**config.mk**
```make
export PLATFORM = ihp-sg13g2
export DESIGN_NAME = led_mmio
export DESIGN_NICKNAME = d
export VERILOG_FILES = /design/src/rtl/led_mmio.sv
export SDC_FILE = /design/constraint.sdc
export NUM_CORES = 1
export LEC_CHECK = 0
export BUFFER_PORTS_ARGS = -buffer_cell sg13g2_buf_4
export CAP_MARGIN = 30
export CORE_MARGIN = 18
export CORE_UTILIZATION = 55
export DETAILED_ROUTE_END_ITERATION = 7
export GPL_TIMING_DRIVEN = 0
export PLACE_DENSITY = 0.82
export SLEW_MARGIN = 0
export SYNTH_ARGS = -nofsm -noshare
export SYNTH_HDL_FRONTEND = slang
export SYNTH_SLANG_ARGS = --single-unit
```
**constraint.sdc**
```tcl
create_clock -name clk_i -period 6.3 [get_ports clk_i]
set_input_delay 0.315 -clock clk_i [delete_from_list [all_inputs] [get_ports clk_i]]
set_output_delay 0.315 -clock clk_i [all_outputs]
set_load 0.02 [all_outputs]
```
**src/rtl/led_mmio.sv**
```systemverilog
// led_mmio: memory-mapped LED peripheral sitting on the hxd32 data-memory write bus.
//
// Stores whose address falls in a 16-byte window at BASE_ADDR update a small register file.
// The registers drive 8 water LEDs and two 7-segment digits.
// A ms-tick blink engine can periodically blank both the LEDs and the digits.
//
// Register map (byte offset, addr[3:2] selects):
//   0x0 LED    [7:0]  led pattern
//   0x4 SEG    [3:0] digit1, [4] dp1, [11:8] digit2, [12] dp2, [16] seg_en, [17] raw
//              raw mode: [6:0] digit1 segments, [14:8] digit2 segments
//   0x8 BLINK  [15:0] half-period in ticks, [16] blink_en
//   0xC STATUS [0] phase, [31:16] blink count (read-only)
//
// Ports:
//   clk_i, rst_i              clock, asynchronous active-high reset
//   wr_en_i/wr_addr_i/
//   wr_data_i/wr_byte_en_i    CPU store port (shared with the data RAM)
//   rd_en_i/rd_addr_i         register read request
//   rd_data_o/rd_vld_o        read response, one cycle after rd_en_i
//   water_led_o               LED drive, 1 = on
//   segment_led_1_o/_2_o      {common (0 = on), dp, g..a}
//
// Read protocol: there is no back-pressure. Every cycle with rd_en_i high is answered
// exactly one cycle later by a single-cycle rd_vld_o pulse. rd_data_o carries the
// register value as it stood at the rd_en_i edge, or 0 for an address outside the
// window. Between responses rd_data_o holds its last value.
module led_mmio #(
  parameter int               XLEN      = 32,
  parameter logic [XLEN-1:0]  BASE_ADDR = 32'h0001_0000,
  parameter int               TICK_DIV  = 12000
) (
  input  logic            clk_i,
  input  logic            rst_i,
  input  logic            wr_en_i,
  input  logic [XLEN-1:0] wr_addr_i,
  input  logic [XLEN-1:0] wr_data_i,
  input  logic [3:0]      wr_byte_en_i,
  input  logic            rd_en_i,
  input  logic [XLEN-1:0] rd_addr_i,
  output logic [XLEN-1:0] rd_data_o,
  output logic            rd_vld_o,
  output logic [7:0]      water_led_o,
  output logic [8:0]      segment_led_1_o,
  output logic [8:0]      segment_led_2_o
);

  // Implemented bits of each register; everything else stores and reads as 0.
  localparam logic [XLEN-1:0] LED_MASK   = XLEN'(32'h0000_00FF);
  localparam logic [XLEN-1:0] SEG_MASK   = XLEN'(32'h0003_7F7F);
  localparam logic [XLEN-1:0] BLINK_MASK = XLEN'(32'h0001_FFFF);

  localparam int              PW       = (TICK_DIV > 1) ? $clog2(TICK_DIV) : 1;
  localparam logic [PW-1:0]   PRE_LAST = PW'(TICK_DIV - 1);

  localparam logic [8:0]      SEG_OFF  = 9'h100;

  // ---------------------------------------------------------------------------
  // Address decode
  // ---------------------------------------------------------------------------
  logic       wr_hit;
  logic       rd_hit;
  logic [1:0] wr_sel;
  logic [1:0] rd_sel;

  assign wr_hit = (wr_addr_i[XLEN-1:4] == BASE_ADDR[XLEN-1:4]);
  assign rd_hit = (rd_addr_i[XLEN-1:4] == BASE_ADDR[XLEN-1:4]);
  assign wr_sel = wr_addr_i[3:2];
  assign rd_sel = rd_addr_i[3:2];

  logic led_wr;
  logic seg_wr;
  logic blink_wr;

  assign led_wr   = wr_en_i & wr_hit & (wr_sel == 2'd0);
  assign seg_wr   = wr_en_i & wr_hit & (wr_sel == 2'd1);
  assign blink_wr = wr_en_i & wr_hit & (wr_sel == 2'd2);

  // Byte-lane merge of a store into an existing register value.
  function automatic logic [XLEN-1:0] merge_bytes(
    input logic [XLEN-1:0] old_val,
    input logic [XLEN-1:0] new_val,
    input logic [3:0]      be,
    input logic [XLEN-1:0] mask
  );
    logic [XLEN-1:0] r;
    r = old_val;
    for (int i = 0; i < 4; i++) begin
      if (be[i]) r[8*i +: 8] = new_val[8*i +: 8];
    end
    return r & mask;
  endfunction

  // ---------------------------------------------------------------------------
  // Register file
  // ---------------------------------------------------------------------------
  logic [XLEN-1:0] led_q;
  logic [XLEN-1:0] seg_q;
  logic [XLEN-1:0] blink_q;

  always_ff @(posedge clk_i or posedge rst_i) begin
    if (rst_i) begin
      led_q   <= '0;
      seg_q   <= '0;
      blink_q <= '0;
    end else begin
      if (led_wr)   led_q   <= merge_bytes(led_q,   wr_data_i, wr_byte_en_i, LED_MASK);
      if (seg_wr)   seg_q   <= merge_bytes(seg_q,   wr_data_i, wr_byte_en_i, SEG_MASK);
      if (blink_wr) blink_q <= merge_bytes(blink_q, wr_data_i, wr_byte_en_i, BLINK_MASK);
    end
  end

  // ---------------------------------------------------------------------------
  // Tick prescaler and blink engine
  // ---------------------------------------------------------------------------
  logic [PW-1:0] pre_q;
  logic          tick;
  logic [15:0]   half_period;
  logic          blink_en;
  logic          blink_active;
  logic [15:0]   cnt_q;
  logic          phase_q;

  assign tick         = (pre_q == PRE_LAST);
  assign half_period  = blink_q[15:0];
  assign blink_en     = blink_q[16];
  assign blink_active = blink_en & (half_period != 16'd0);

  // A BLINK store restarts the whole engine so a new half-period begins
  // cleanly from a lit phase, regardless of where the prescaler was.
  always_ff @(posedge clk_i or posedge rst_i) begin
    if (rst_i) begin
      pre_q   <= '0;
      cnt_q   <= '0;
      phase_q <= 1'b0;
    end else if (blink_wr) begin
      pre_q   <= '0;
      cnt_q   <= '0;
      phase_q <= 1'b0;
    end else begin
      pre_q <= tick ? '0 : pre_q + 1'b1;
      if (!blink_active) begin
        cnt_q   <= '0;
        phase_q <= 1'b0;
      end else if (tick) begin
        if (cnt_q == half_period - 16'd1) begin
          cnt_q   <= '0;
          phase_q <= ~phase_q;
        end else begin
          cnt_q <= cnt_q + 16'd1;
        end
      end
    end
  end

  logic [XLEN-1:0] status;

  always_comb begin
    status        = '0;
    status[0]     = phase_q;
    status[31:16] = cnt_q;
  end

  // ---------------------------------------------------------------------------
  // Segment decode and registered outputs
  // ---------------------------------------------------------------------------
  function automatic logic [6:0] hex7(input logic [3:0] v);
    logic [6:0] s;
    case (v)
      4'h0: s = 7'h3F;
      4'h1: s = 7'h06;
      4'h2: s = 7'h5B;
      4'h3: s = 7'h4F;
      4'h4: s = 7'h66;
      4'h5: s = 7'h6D;
      4'h6: s = 7'h7D;
      4'h7: s = 7'h07;
      4'h8: s = 7'h7F;
      4'h9: s = 7'h6F;
      4'hA: s = 7'h77;
      4'hB: s = 7'h7C;
      4'hC: s = 7'h39;
      4'hD: s = 7'h5E;
      4'hE: s = 7'h79;
      default: s = 7'h71;
    endcase
    return s;
  endfunction

  logic       blank;
  logic       seg_en;
  logic       seg_raw;
  logic [6:0] seg7_1;
  logic [6:0] seg7_2;

  assign blank   = blink_en & phase_q;
  assign seg_en  = seg_q[16];
  assign seg_raw = seg_q[17];
  assign seg7_1  = seg_raw ? seg_q[6:0]  : hex7(seg_q[3:0]);
  assign seg7_2  = seg_raw ? seg_q[14:8] : hex7(seg_q[11:8]);

  // dp bits stay at [4] and [12] in raw mode too; raw patterns that need a
  // dark dp keep segment e of the value clear, which is the same bit.
  always_ff @(posedge clk_i or posedge rst_i) begin
    if (rst_i) begin
      water_led_o     <= '0;
      segment_led_1_o <= SEG_OFF;
      segment_led_2_o <= SEG_OFF;
    end else begin
      water_led_o     <= led_q[7:0] & {8{~blank}};
      segment_led_1_o <= (seg_en & ~blank) ? {1'b0, seg_q[4],  seg7_1} : SEG_OFF;
      segment_led_2_o <= (seg_en & ~blank) ? {1'b0, seg_q[12], seg7_2} : SEG_OFF;
    end
  end

  // ---------------------------------------------------------------------------
  // Read port
  // ---------------------------------------------------------------------------
  logic [XLEN-1:0] rd_val;

  always_comb begin
    rd_val = '0;
    if (rd_hit) begin
      case (rd_sel)
        2'd0:    rd_val = led_q;
        2'd1:    rd_val = seg_q;
        2'd2:    rd_val = blink_q;
        default: rd_val = status;
      endcase
    end
  end

  // Sampling the current (pre-update) registers means a read that coincides
  // with a store to the same register returns the old value.
  always_ff @(posedge clk_i or posedge rst_i) begin
    if (rst_i) begin
      rd_vld_o  <= 1'b0;
      rd_data_o <= '0;
    end else begin
      rd_vld_o <= rd_en_i;
      if (rd_en_i) rd_data_o <= rd_val;
    end
  end

endmodule

```
## Word-level counts from Yosys, hierarchy flattened

Memory sizes are Yosys's and may differ from the RTL's.
Cells that the tools add are included.

- Register bits after elaboration: 131
- ROM bits: 224
- Input port bits: 104
- Output and inout bits: 59
- Logic and storage cells: 67
- Memories kept: 2

Memory list:

| name | words | bits a word | rd ports | clocked after Yosys merged registers in | wr ports | line | text |
|---|---|---|---|---|---|---|---|
| (name not given) | 16 | 7 | 1 | 0 | 0 | 168 | `case (v)` |
| (name not given) | 16 | 7 | 1 | 0 | 0 | 168 |  |

- $add $sub $neg: 3
- Equality and inequality tests: 10
- Mux-type cells: 16
- Bitwise logic cells: 10
- Reductions and logical operators: 11

Operators by type and width:

| kind | number |
|---|---|
| 32-bit one-hot mux with 3 select lines | 1 |
| 16-bit 2-to-1 mux | 4 |
| 28-bit by 13-bit == test with 1-bit output (second input constant) | 2 |
| 32-bit 2-to-1 mux | 1 |
| 14-bit 2-to-1 mux | 2 |
| 9-bit 2-to-1 mux | 2 |
| 16-bit by 1-bit adder with 16-bit output (second input constant) | 1 |
| 16-bit == test | 1 |
| 2-bit AND reduction | 8 |
| 16-bit nonzero test | 1 |
| 16-bit by 1-bit subtractor with 16-bit output (second input constant) | 1 |
| 14-bit by 1-bit adder with 14-bit output (second input constant) | 1 |
| 14-bit == test (second input constant) | 1 |
| 7-bit 2-to-1 mux | 2 |
| 8-bit bitwise AND | 1 |
| 1-bit bitwise AND | 7 |
| 2-bit by 1-bit == test with 1-bit output (second input constant) | 2 |
| 2-bit == test (second input constant) | 2 |
| 2-bit zero test | 2 |
| 1-bit 2-to-1 mux | 4 |
| 3-bit by 2-bit inequality test with 1-bit output (second input constant) | 1 |
| 3-bit inequality test (second input constant) | 1 |
| 1-bit NOT | 2 |

## Longest topological paths before layout

Gate-level depths: netlist (run 1).

- Word-level depth: 6
- Mapped depth: 11
- Depth with buffers taken out: 7

## Worst setup path before layout (run 1)

No wires, ideal clock.

- Kind: input -> register
- From: in wr_addr_i[20]
- To: reg cnt_q[11]
- Setup time: 120 ps
- Data arrival time: 1475 ps
- Required time: 6180 ps
- Setup slack: 4704 ps
- Cell stages on the path: 9
- Buffers on the path: 2
- Path through: nor4_1 > nand4_1 > nor4_2 > or3_1 > buf_8 > nand4_1 > buf_4 > or3_1 > a21oi_2

- Cells in the longest elaborated chain, start to end: 4
- Elaborated cells between the ends (all ways): 5
- Classes of those cells: 2 x eq/ne; 1 x mux; 2 x bitwise

RTL lines:

| what | line | text |
|---|---|---|
| start, declared | 35 | `input logic [XLEN-1:0] wr_addr_i,` |
| 28-bit by 13-bit == test with 1-bit output * | 65 | `assign wr_hit = (wr_addr_i[XLEN-1:4] == BASE_ADDR[XLEN-1:4]);` |
| 1-bit bitwise AND * (2 in a row) | 76 | `assign blink_wr = wr_en_i & wr_hit & (wr_sel == 2'd2);` |
| 3-bit inequality test (no source line) or 16-bit 2-to-1 mux (tied branches) | n/a |  |
| end signal, assigned | 149 | `cnt_q <= cnt_q + 16'd1;` |
| end, declared | 120 | `logic [15:0] cnt_q;` |

Mark *: on every way between the ends. The rest lies on a longest branch, timed or not.
A chain may end at the register's enable or synchronous reset.

## Worst setup path in the final report (run 1)

- From: reg blink_q[3]
- To: reg cnt_q[2]

- Cells in the longest elaborated chain, start to end: 6
- Elaborated cells between the ends (all ways): 9
- Classes of those cells: 1 x add/sub; 2 x eq/ne; 4 x mux; 1 x bitwise; 1 x reduce/logical

RTL lines:

| what | line | text |
|---|---|---|
| start, declared | 98 | `logic [XLEN-1:0] blink_q;` |
| start signal, assigned | 108 | `if (blink_wr) blink_q <= merge_bytes(blink_q, wr_data_i, wr_byte_en_i, BLINK_MASK);` |
| 16-bit by 1-bit subtractor with 16-bit output | 145 | `if (cnt_q == half_period - 16'd1) begin` |
| 16-bit == test | 145 |  |
| 16-bit 2-to-1 mux | 145 |  |
| 16-bit 2-to-1 mux | 144 | `end else if (tick) begin` |
| 16-bit 2-to-1 mux | 141 | `if (!blink_active) begin` |
| 16-bit 2-to-1 mux | 135 | `end else if (blink_wr) begin` |

Several ways; a longest one is shown, not always the timed one. The select of a mux whose other input is x is not followed.

==> out/results.tsv, run 1 <==
stage	metric	value	unit
run_status	run status	finished, violations left	
run_status	failing checks	fanout limit	
drt	drt pass-1 iters	5	
finish	antenna fix cells	0	
timing	fin crit share	32.95	%
drt	Final ANT Viol Nets	0	
logic_synthesis	Synth area leaders	dfrbpq_1 (53%), mux2_1 (8.0%), nor2_1 (4.1%)	
timing	setup_tns	0	ns
die	CORE AREA	0.02110	mm^2
drt	vias per inst	6.515	
global_route	global-route wire length before repair	42980	um
critical_path	Worst Setup Path Type	reg -> reg	
critical_path	Worst Path Arrival	2.31	ns
place	Post-DP HPWL	21760	um
critical_path	Reg2Reg Depth	10	
logic_synthesis	post-synthesis mux area share	8.354	%
power	P per Cell Area	140.6	mW/mm^2
finish	Reg area	0.006369	mm^2
finish	Nets	1011	
global_route	largest net degree at the start of global routing	17	
global_route	vias in the first global route	6019	
logic_synthesis	Post-synth top cells	dfrbpq_1 (130), nor2_1 (67), mux2_1 (53), buf_1 (44), inv_1 (42)	
timing	Final Critical Period	2.076	ns
min_path	Hold Crit Class	in -> reg	
clocking	Max clock buf depth	3	
timing	Max transition margin	85.23	%
logic_synthesis	largest family of logic cells by synthesized area	simple AND/OR/NAND/NOR gates	
logic_synthesis	Yosys cell types	32	
logic_synthesis	area fraction of the dominant cell type after synthesis	53.22	%
clocking	Reg clk slew, reported paths	0.02	ns
critical_path	crit start category	flop	
drt	DRC	0	
min_path	min-delay src	rd_en_i	
timing	clk_skew	0.01830	ns
die	I/O pins	163	
logic_synthesis	synthesized area	0.01197	mm^2
global_route	GRT overflow	0	
global_route	Total GRT Usage	11.14	%
clocking	total clock sinks	130	
finish	Synth-to-Final Area Change	32.73	%
logic_synthesis	flops & latches, synth	130	
timing	fmax	481.7	MHz
finish	Filler cells	813	
clocking	root buf cell	buf_8	
power	peak supply drop	1759	uV
logic_synthesis	Net Count, Synth	771	
critical_path	CP Capture Type	flop	
finish	post-route cell area	0.01589	mm^2
power	Leakage	475.5	nW
critical_path	RR Startpoint	blink_q[3]	
clocking	CTS buffer count	49	
drt	Routed WL	27740	um
critical_path	Crit Path Max Fanout	8	
finish	share of layout cells above drive strength 1	22.71	%
logic_synthesis	syn avg cell area	17.94	um^2
critical_path	CP Cell Sequence	nor4_2, nand4_1, nor3_1, o21ai_1, a221oi_1, a21o_1, buf_8, buf_8, buf_1, nor2_1	
min_path	WHS Path Cells	1	
drt	Metal2 Routed Length	15270	um
clocking	H-tree levels	5	
timing	max-fanout violation count	1	
place	GPL Wtd Cong	0.4872	
clocking	cts hold-fix bufs	0	
timing	RSZ-0062 raised after global routing	false	
logic_synthesis	cell accounting for the most synthesized area	dfrbpq_1	
clocking	post-cts repair resize count	0	
global_route	antenna violations before repair	0	
run	max cap viols	0	
critical_path	worst path required time	6.54	ns
clocking	Skew-Pair Late Insertion Delay	0.37	ns
die	tap cells	0	
timing	final hold violation count	0	
die	Initial Util	56.73	%
timing	Worst-Margin Slew	0.3704	ns
place	Cell Area, Placed	0.01437	mm^2
die	Die Width	183.5	um
clocking	Setup Fix Bufs, Post-CTS	0	
drt	Metal4 wire len	1893	um
critical_path	Top cell by count, worst path	buf_8	
logic_synthesis	main flop type after synthesis	dfrbpq_1	
finish	area of the multi-input gates	0.004890	mm^2
logic_synthesis	Compound-Gate Fraction of Synth Area	9.754	%
min_path	Hold EP	rd_vld_o	
logic_synthesis	top-count cell post-synth	dfrbpq_1	
logic_synthesis	Gate Count Post-Synth	667	
clocking	CTS tree	built	
drt	wire per inst	30.58	um
logic_synthesis	simple-gate share of the synthesized area	18.01	%
timing	Finish-stage setup viols	0	
critical_path	Critical Path Max Stage Delay	0.33	ns
drt	DR vias	5909	
drt	Starting DRT DRC Count	426	
timing	Slew Limit Fails	0	
logic_synthesis	sequential cell area fraction in the yosys report	53.22	%
drt	Metal3 wire length	10570	um
critical_path	Crit Reg-Reg Endpoint	cnt_q[2]	
logic_synthesis	post-synthesis xor/xnor area fraction	4.731	%
place	I/O Buffers	142	
die	Die Ht	183.5	um
logic_synthesis	YS warnings	1	
critical_path	Crit-path slowest cell	nor4_2	
die	row count	38	
die	DIE AREA	0.03368	mm^2
critical_path	flop-to-flop setup slack	4.22	ns
## worst max-delay path, delay by kind of cell, from the launching register on
kind                   cells  cell delay [ns]
AO/OA/AOI/OAI              3             0.50
flip-flops                 1             0.24
AND/OR/NAND/NOR            4             0.88
buffers and inverters      3             0.32
## worst max path at each step
| stage | startpoint | end | cells after the start |
|---|---|---|---|
| after floorplan | rst_i | blink_q[0] | 1 |
| after global placement | rst_i | segment_led_2_o[5] | 2 |
| after detailed placement | rd_en_i | rd_data_o[30] | 12 |
| after CTS | blink_q[3] | cnt_q[1] | 10 |
| after global routing | blink_q[3] | cnt_q[1] | 10 |
| final | blink_q[3] | cnt_q[2] | 10 |
## state kept, by name, summed over array words and instances (netlist names)
| register | cells |
|---|---|
| blink_q | 17 |
| cnt_q | 16 |
| led_q | 8 |
| phase_q | 1 |
| pre_q | 14 |
| rd_data_o | 32 |
| rd_vld_o | 1 |
| seg_q | 16 |
| segment_led_1_o | 9 |
| segment_led_2_o | 8 |
| water_led_o | 8 |
## final cells by class
| cell class | instances | area share (%) |
|---|---|---|
| sequential | 130 | 40.09 |
| buffer | 52 | 3.027 |
| timing repair buffer | 189 | 15.12 |
| inverter | 42 | 1.439 |
| clock buffer | 49 | 9.469 |
| clock inverter | 2 | 0.06853 |
| multi-input combinational | 443 | 30.78 |
## where the power goes
| part | switching [mW] | internal (mW) | total [mW] |
|---|---|---|---|
| Sequential | 0.0000585 | 1.12 | 1.12 |
| Combinational | 0.0265 | 0.0305 | 0.0571 |
| Clock | 0.308 | 0.752 | 1.06 |
## stage by stage
step           util, %  hold slack [ns]  std cells  setup slack, ns  power (mW)
4_1_cts          75.29          0.02678        907            4.264       2.237
2_1_floorplan        -           0.2643        667            3.555       1.146
6_report         75.29          0.03974        907            4.224       2.233
5_1_grt          75.29         0.002583        907            4.075       2.281
3_5_place_dp     68.11           0.2804        856            4.030       1.182
3_3_place_gp     66.49           0.2797        809            2.805       1.183
## layout by cell type (no fill, tap or decap), types with 13 or more instances in the layout
cell type	count
a21oi_1	25
buf_8	38
nor4_1	16
a22oi_1	33
nand2_1	37
buf_4	145
mux2_1	53
and2_1	19
nor2b_1	17
xnor2_1	19
xor2_1	20
buf_1	91
o21ai_1	31
dfrbpq_1	130
buf_16	16
nand4_1	13
nor2_1	67
nor3_1	19
inv_1	44
nand3_1	15
## cells by family after synthesis
kind of cell	count (synthesis)
AND/OR/NAND/NOR	239
flip-flops	130
multiplexers	54
buffers and inverters	94
AO/OA/AOI/OAI	111
XOR/XNOR	39
## layer usage
layer	GRT usage (%)	part of all wire, %	vias up
Metal5	0	0	-
Metal4	0.7210	6.8	0
Metal3	15.28	38	287
Metal2	30.41	55	2734
Metal1	-	-	2888
No activity file was read; power rests on OpenSTA's default activity.
==> run 2: changes to the inputs <==
Settings changed: CORE_UTILIZATION 55 to 50, PLACE_DENSITY 0.82 to 0.79.
Clock period 6.3 ns to 1.81 ns, I/O delays scaled along.
==> run 2 against run 1 <==
The run still ends with fanout limit unresolved. Critical path depth increased by 2. Fmax up 15%. Register-to-register slack lost 4.2 ns. Non-clock buffer count grew 36. First-iteration DRC count is 3.5% higher. Sequential share of layout area down 1.2 points. Core utilization down 4.9 points. Worst setup slack lost 4.2 ns. Clock power grew to 3.5 times the previous value. Hold slack improved by 0.027 ns. Via count grew 2.3%. Flip-flop and latch count is the same.
==> out/results.tsv, run 2 (synthesized netlist as in run 1, its figures left out) <==
stage	metric	value	unit
run_status	run status	finished, violations left	
run_status	failing checks	fanout limit	
finish	area of the multi-input gates	0.004924	mm^2
finish	max reg flops	32	
die	DIE AREA	0.03637	mm^2
place	Post-DP HPWL	21580	um
global_route	Total GRT Usage	10.31	%
clocking	Skew-Pair Late Insertion Delay	0.37	ns
power	logic gate share of total power	2.9	%
timing	Final Critical Period	1.807	ns
timing	clk_skew	0.006122	ns
die	row count	40	
clocking	Reg clk slew, reported paths	0.02	ns
place	placed insts	857	
power	Total Power	7.777	mW
finish	Nets	1047	
finish	commonest non-fill, non-tap cell in the layout	buf_4	
drt	Final ANT Viol Nets	0	
timing	setup_tns	0	ns
finish	biggest regs	rd_data_o: 32 flops, blink_q: 17 flops	
die	Initial Util	51.37	%
clocking	Max clock buf depth	3	
critical_path	CP Capture Type	flop	
drt	DRC	0	
die	tap cells	0	
global_route	global-route wire length before repair	42750	um
die	Die Width	190.7	um
die	Die Ht	190.7	um
timing	final hold violation count	0	
clocking	total clock sinks	130	
finish	Reg area	0.006376	mm^2
timing	RSZ-0062 raised after global routing	true	
finish	Util after Layout	70.42	%
place	GPL Wtd Cong	0.4947	
power	P per Cell Area	474.0	mW/mm^2
timing	worst hold margin	0.06660	ns
finish	antenna fix cells	0	
die	I/O pins	163	
finish	most frequent cells in the layout	buf_4 (145), dfrbpq_1 (126), buf_1 (100)	
run	max cap viols	0	
drt	drt pass-1 iters	5	
critical_path	worst path required time	2.06	ns
clocking	CTS tree	built	
timing	Slew Limit Fails	0	
global_route	largest net degree at the start of global routing	17	
clocking	H-tree levels	5	
critical_path	Worst Setup Path Type	reg -> reg	
timing	Worst-Margin Slew	0.3583	ns
finish	Filler cells	991	
power	Seq pwr share	50.0	%
drt	wire per inst	29.99	um
power	Leakage	580.9	nW
place	I/O Buffers	142	
finish	share of layout cells above drive strength 1	23.75	%
min_path	Hold Crit Class	in -> async	
critical_path	Reg2Reg Depth	12	
timing	max-fanout violation count	1	
timing	Max transition margin	85.71	%
drt	DR vias	6042	
timing	fin crit share	99.84	%
power	P_sw	1.142	mW
drt	Routed WL	28280	um
die	CORE AREA	0.02330	mm^2
timing	Finish-stage setup viols	0	
clocking	CTS buffer count	49	
drt	vias per inst	6.407	
critical_path	Worst Path Arrival	2.05	ns
drt	Starting DRT DRC Count	441	
power	power share of the clock group	47.1	%
global_route	GRT overflow	0	
timing	fmax	553.4	MHz
global_route	antenna violations before repair	0	
global_route	vias in the first global route	5957	
finish	most flop-heavy register	rd_data_o	
finish	Synth-to-Final Area Change	37.08	%
clocking	root buf cell	buf_8	
power	switching share of power	14.68	%
power	total internal power	6.634	mW
critical_path	crit start category	flop	
power	peak supply drop	6226	uV
finish	Layout Cells excl Fill	943	
critical_path	Crit Path Max Fanout	8	
run 2: stage by stage:
stage          worst slack (ns)  cell area, um^2
2_1_floorplan            0.2583            11970
3_3_place_gp           -0.06211            14030
3_5_place_dp            -0.3328            14380
4_1_cts                0.003981            16320
5_1_grt                -0.09301            16410
6_report               0.002906            16410
run 2: area by class of cell:
type	instances	share of cell area, %
Clock inverter	2	0.06636
Inverter	42	1.405
Clock buffer	49	9.168
Sequential cell	130	38.86
Multi-Input combinational cell	443	30.02
Buffer	49	2.798
Timing Repair Buffer	228	17.68
run 2: final timing paths:
path | endpoint | from | slack [ns]
worst max-delay path | cnt_q[12] | blink_q[0] | 0.003
worst min register to register | water_led_o[7] | led_q[7] | 0.28
min in group clk_i | rd_data_o[25] | rd_en_i | 0.08
max in group asynchronous | rd_data_o[21] | rst_i | 0.99
worst min-delay path | pre_q[9] | rst_i | 0.07
worst max register to register | cnt_q[12] | blink_q[0] | 0.003
run 2: repair_timing:
item                                    CTS  global route
gates resized for setup                   4            13
hold buffers                             21             0
hold endpoints to repair                 44             0
setup buffers                             9             8
pin swaps                                 9            10
endpoints found under the setup margin   14            24
run 2: worst max-delay path, cell delays in order, from the launching register on:
cell	delay [ns]
dfrbpq_1	0.16
buf_4	0.09
nor4_2	0.18
buf_2	0.14
nand3_1	0.14
o21ai_1	0.17
or3_1	0.14
buf_8	0.09
nand4_1	0.12
buf_4	0.11
buf_2	0.12
or3_1	0.17
a21oi_2	0.07
run 2: power by group through the flow:
stage | Clock (mW) | Combinational [mW] | Sequential, mW
6_report | 3.66 | 0.229 | 3.89
2_1_floorplan | 0 | 0.0527 | 3.92
5_1_grt | 3.83 | 0.243 | 3.88
3_3_place_gp | 0 | 0.174 | 3.93
4_1_cts | 3.68 | 0.229 | 3.89
3_5_place_dp | 0 | 0.198 | 3.92
run 2: routing by layer:
| layer | up-vias | global-route usage (%) | routed length [um] |
|---|---|---|---|
| Metal5 | - | 0 | 42 |
| Metal4 | 10 | 0.6878 | 1652 |
| Metal1 | 2976 | - | - |
| Metal2 | 2796 | 28.05 | 15890 |
| Metal3 | 260 | 14.19 | 10690 |
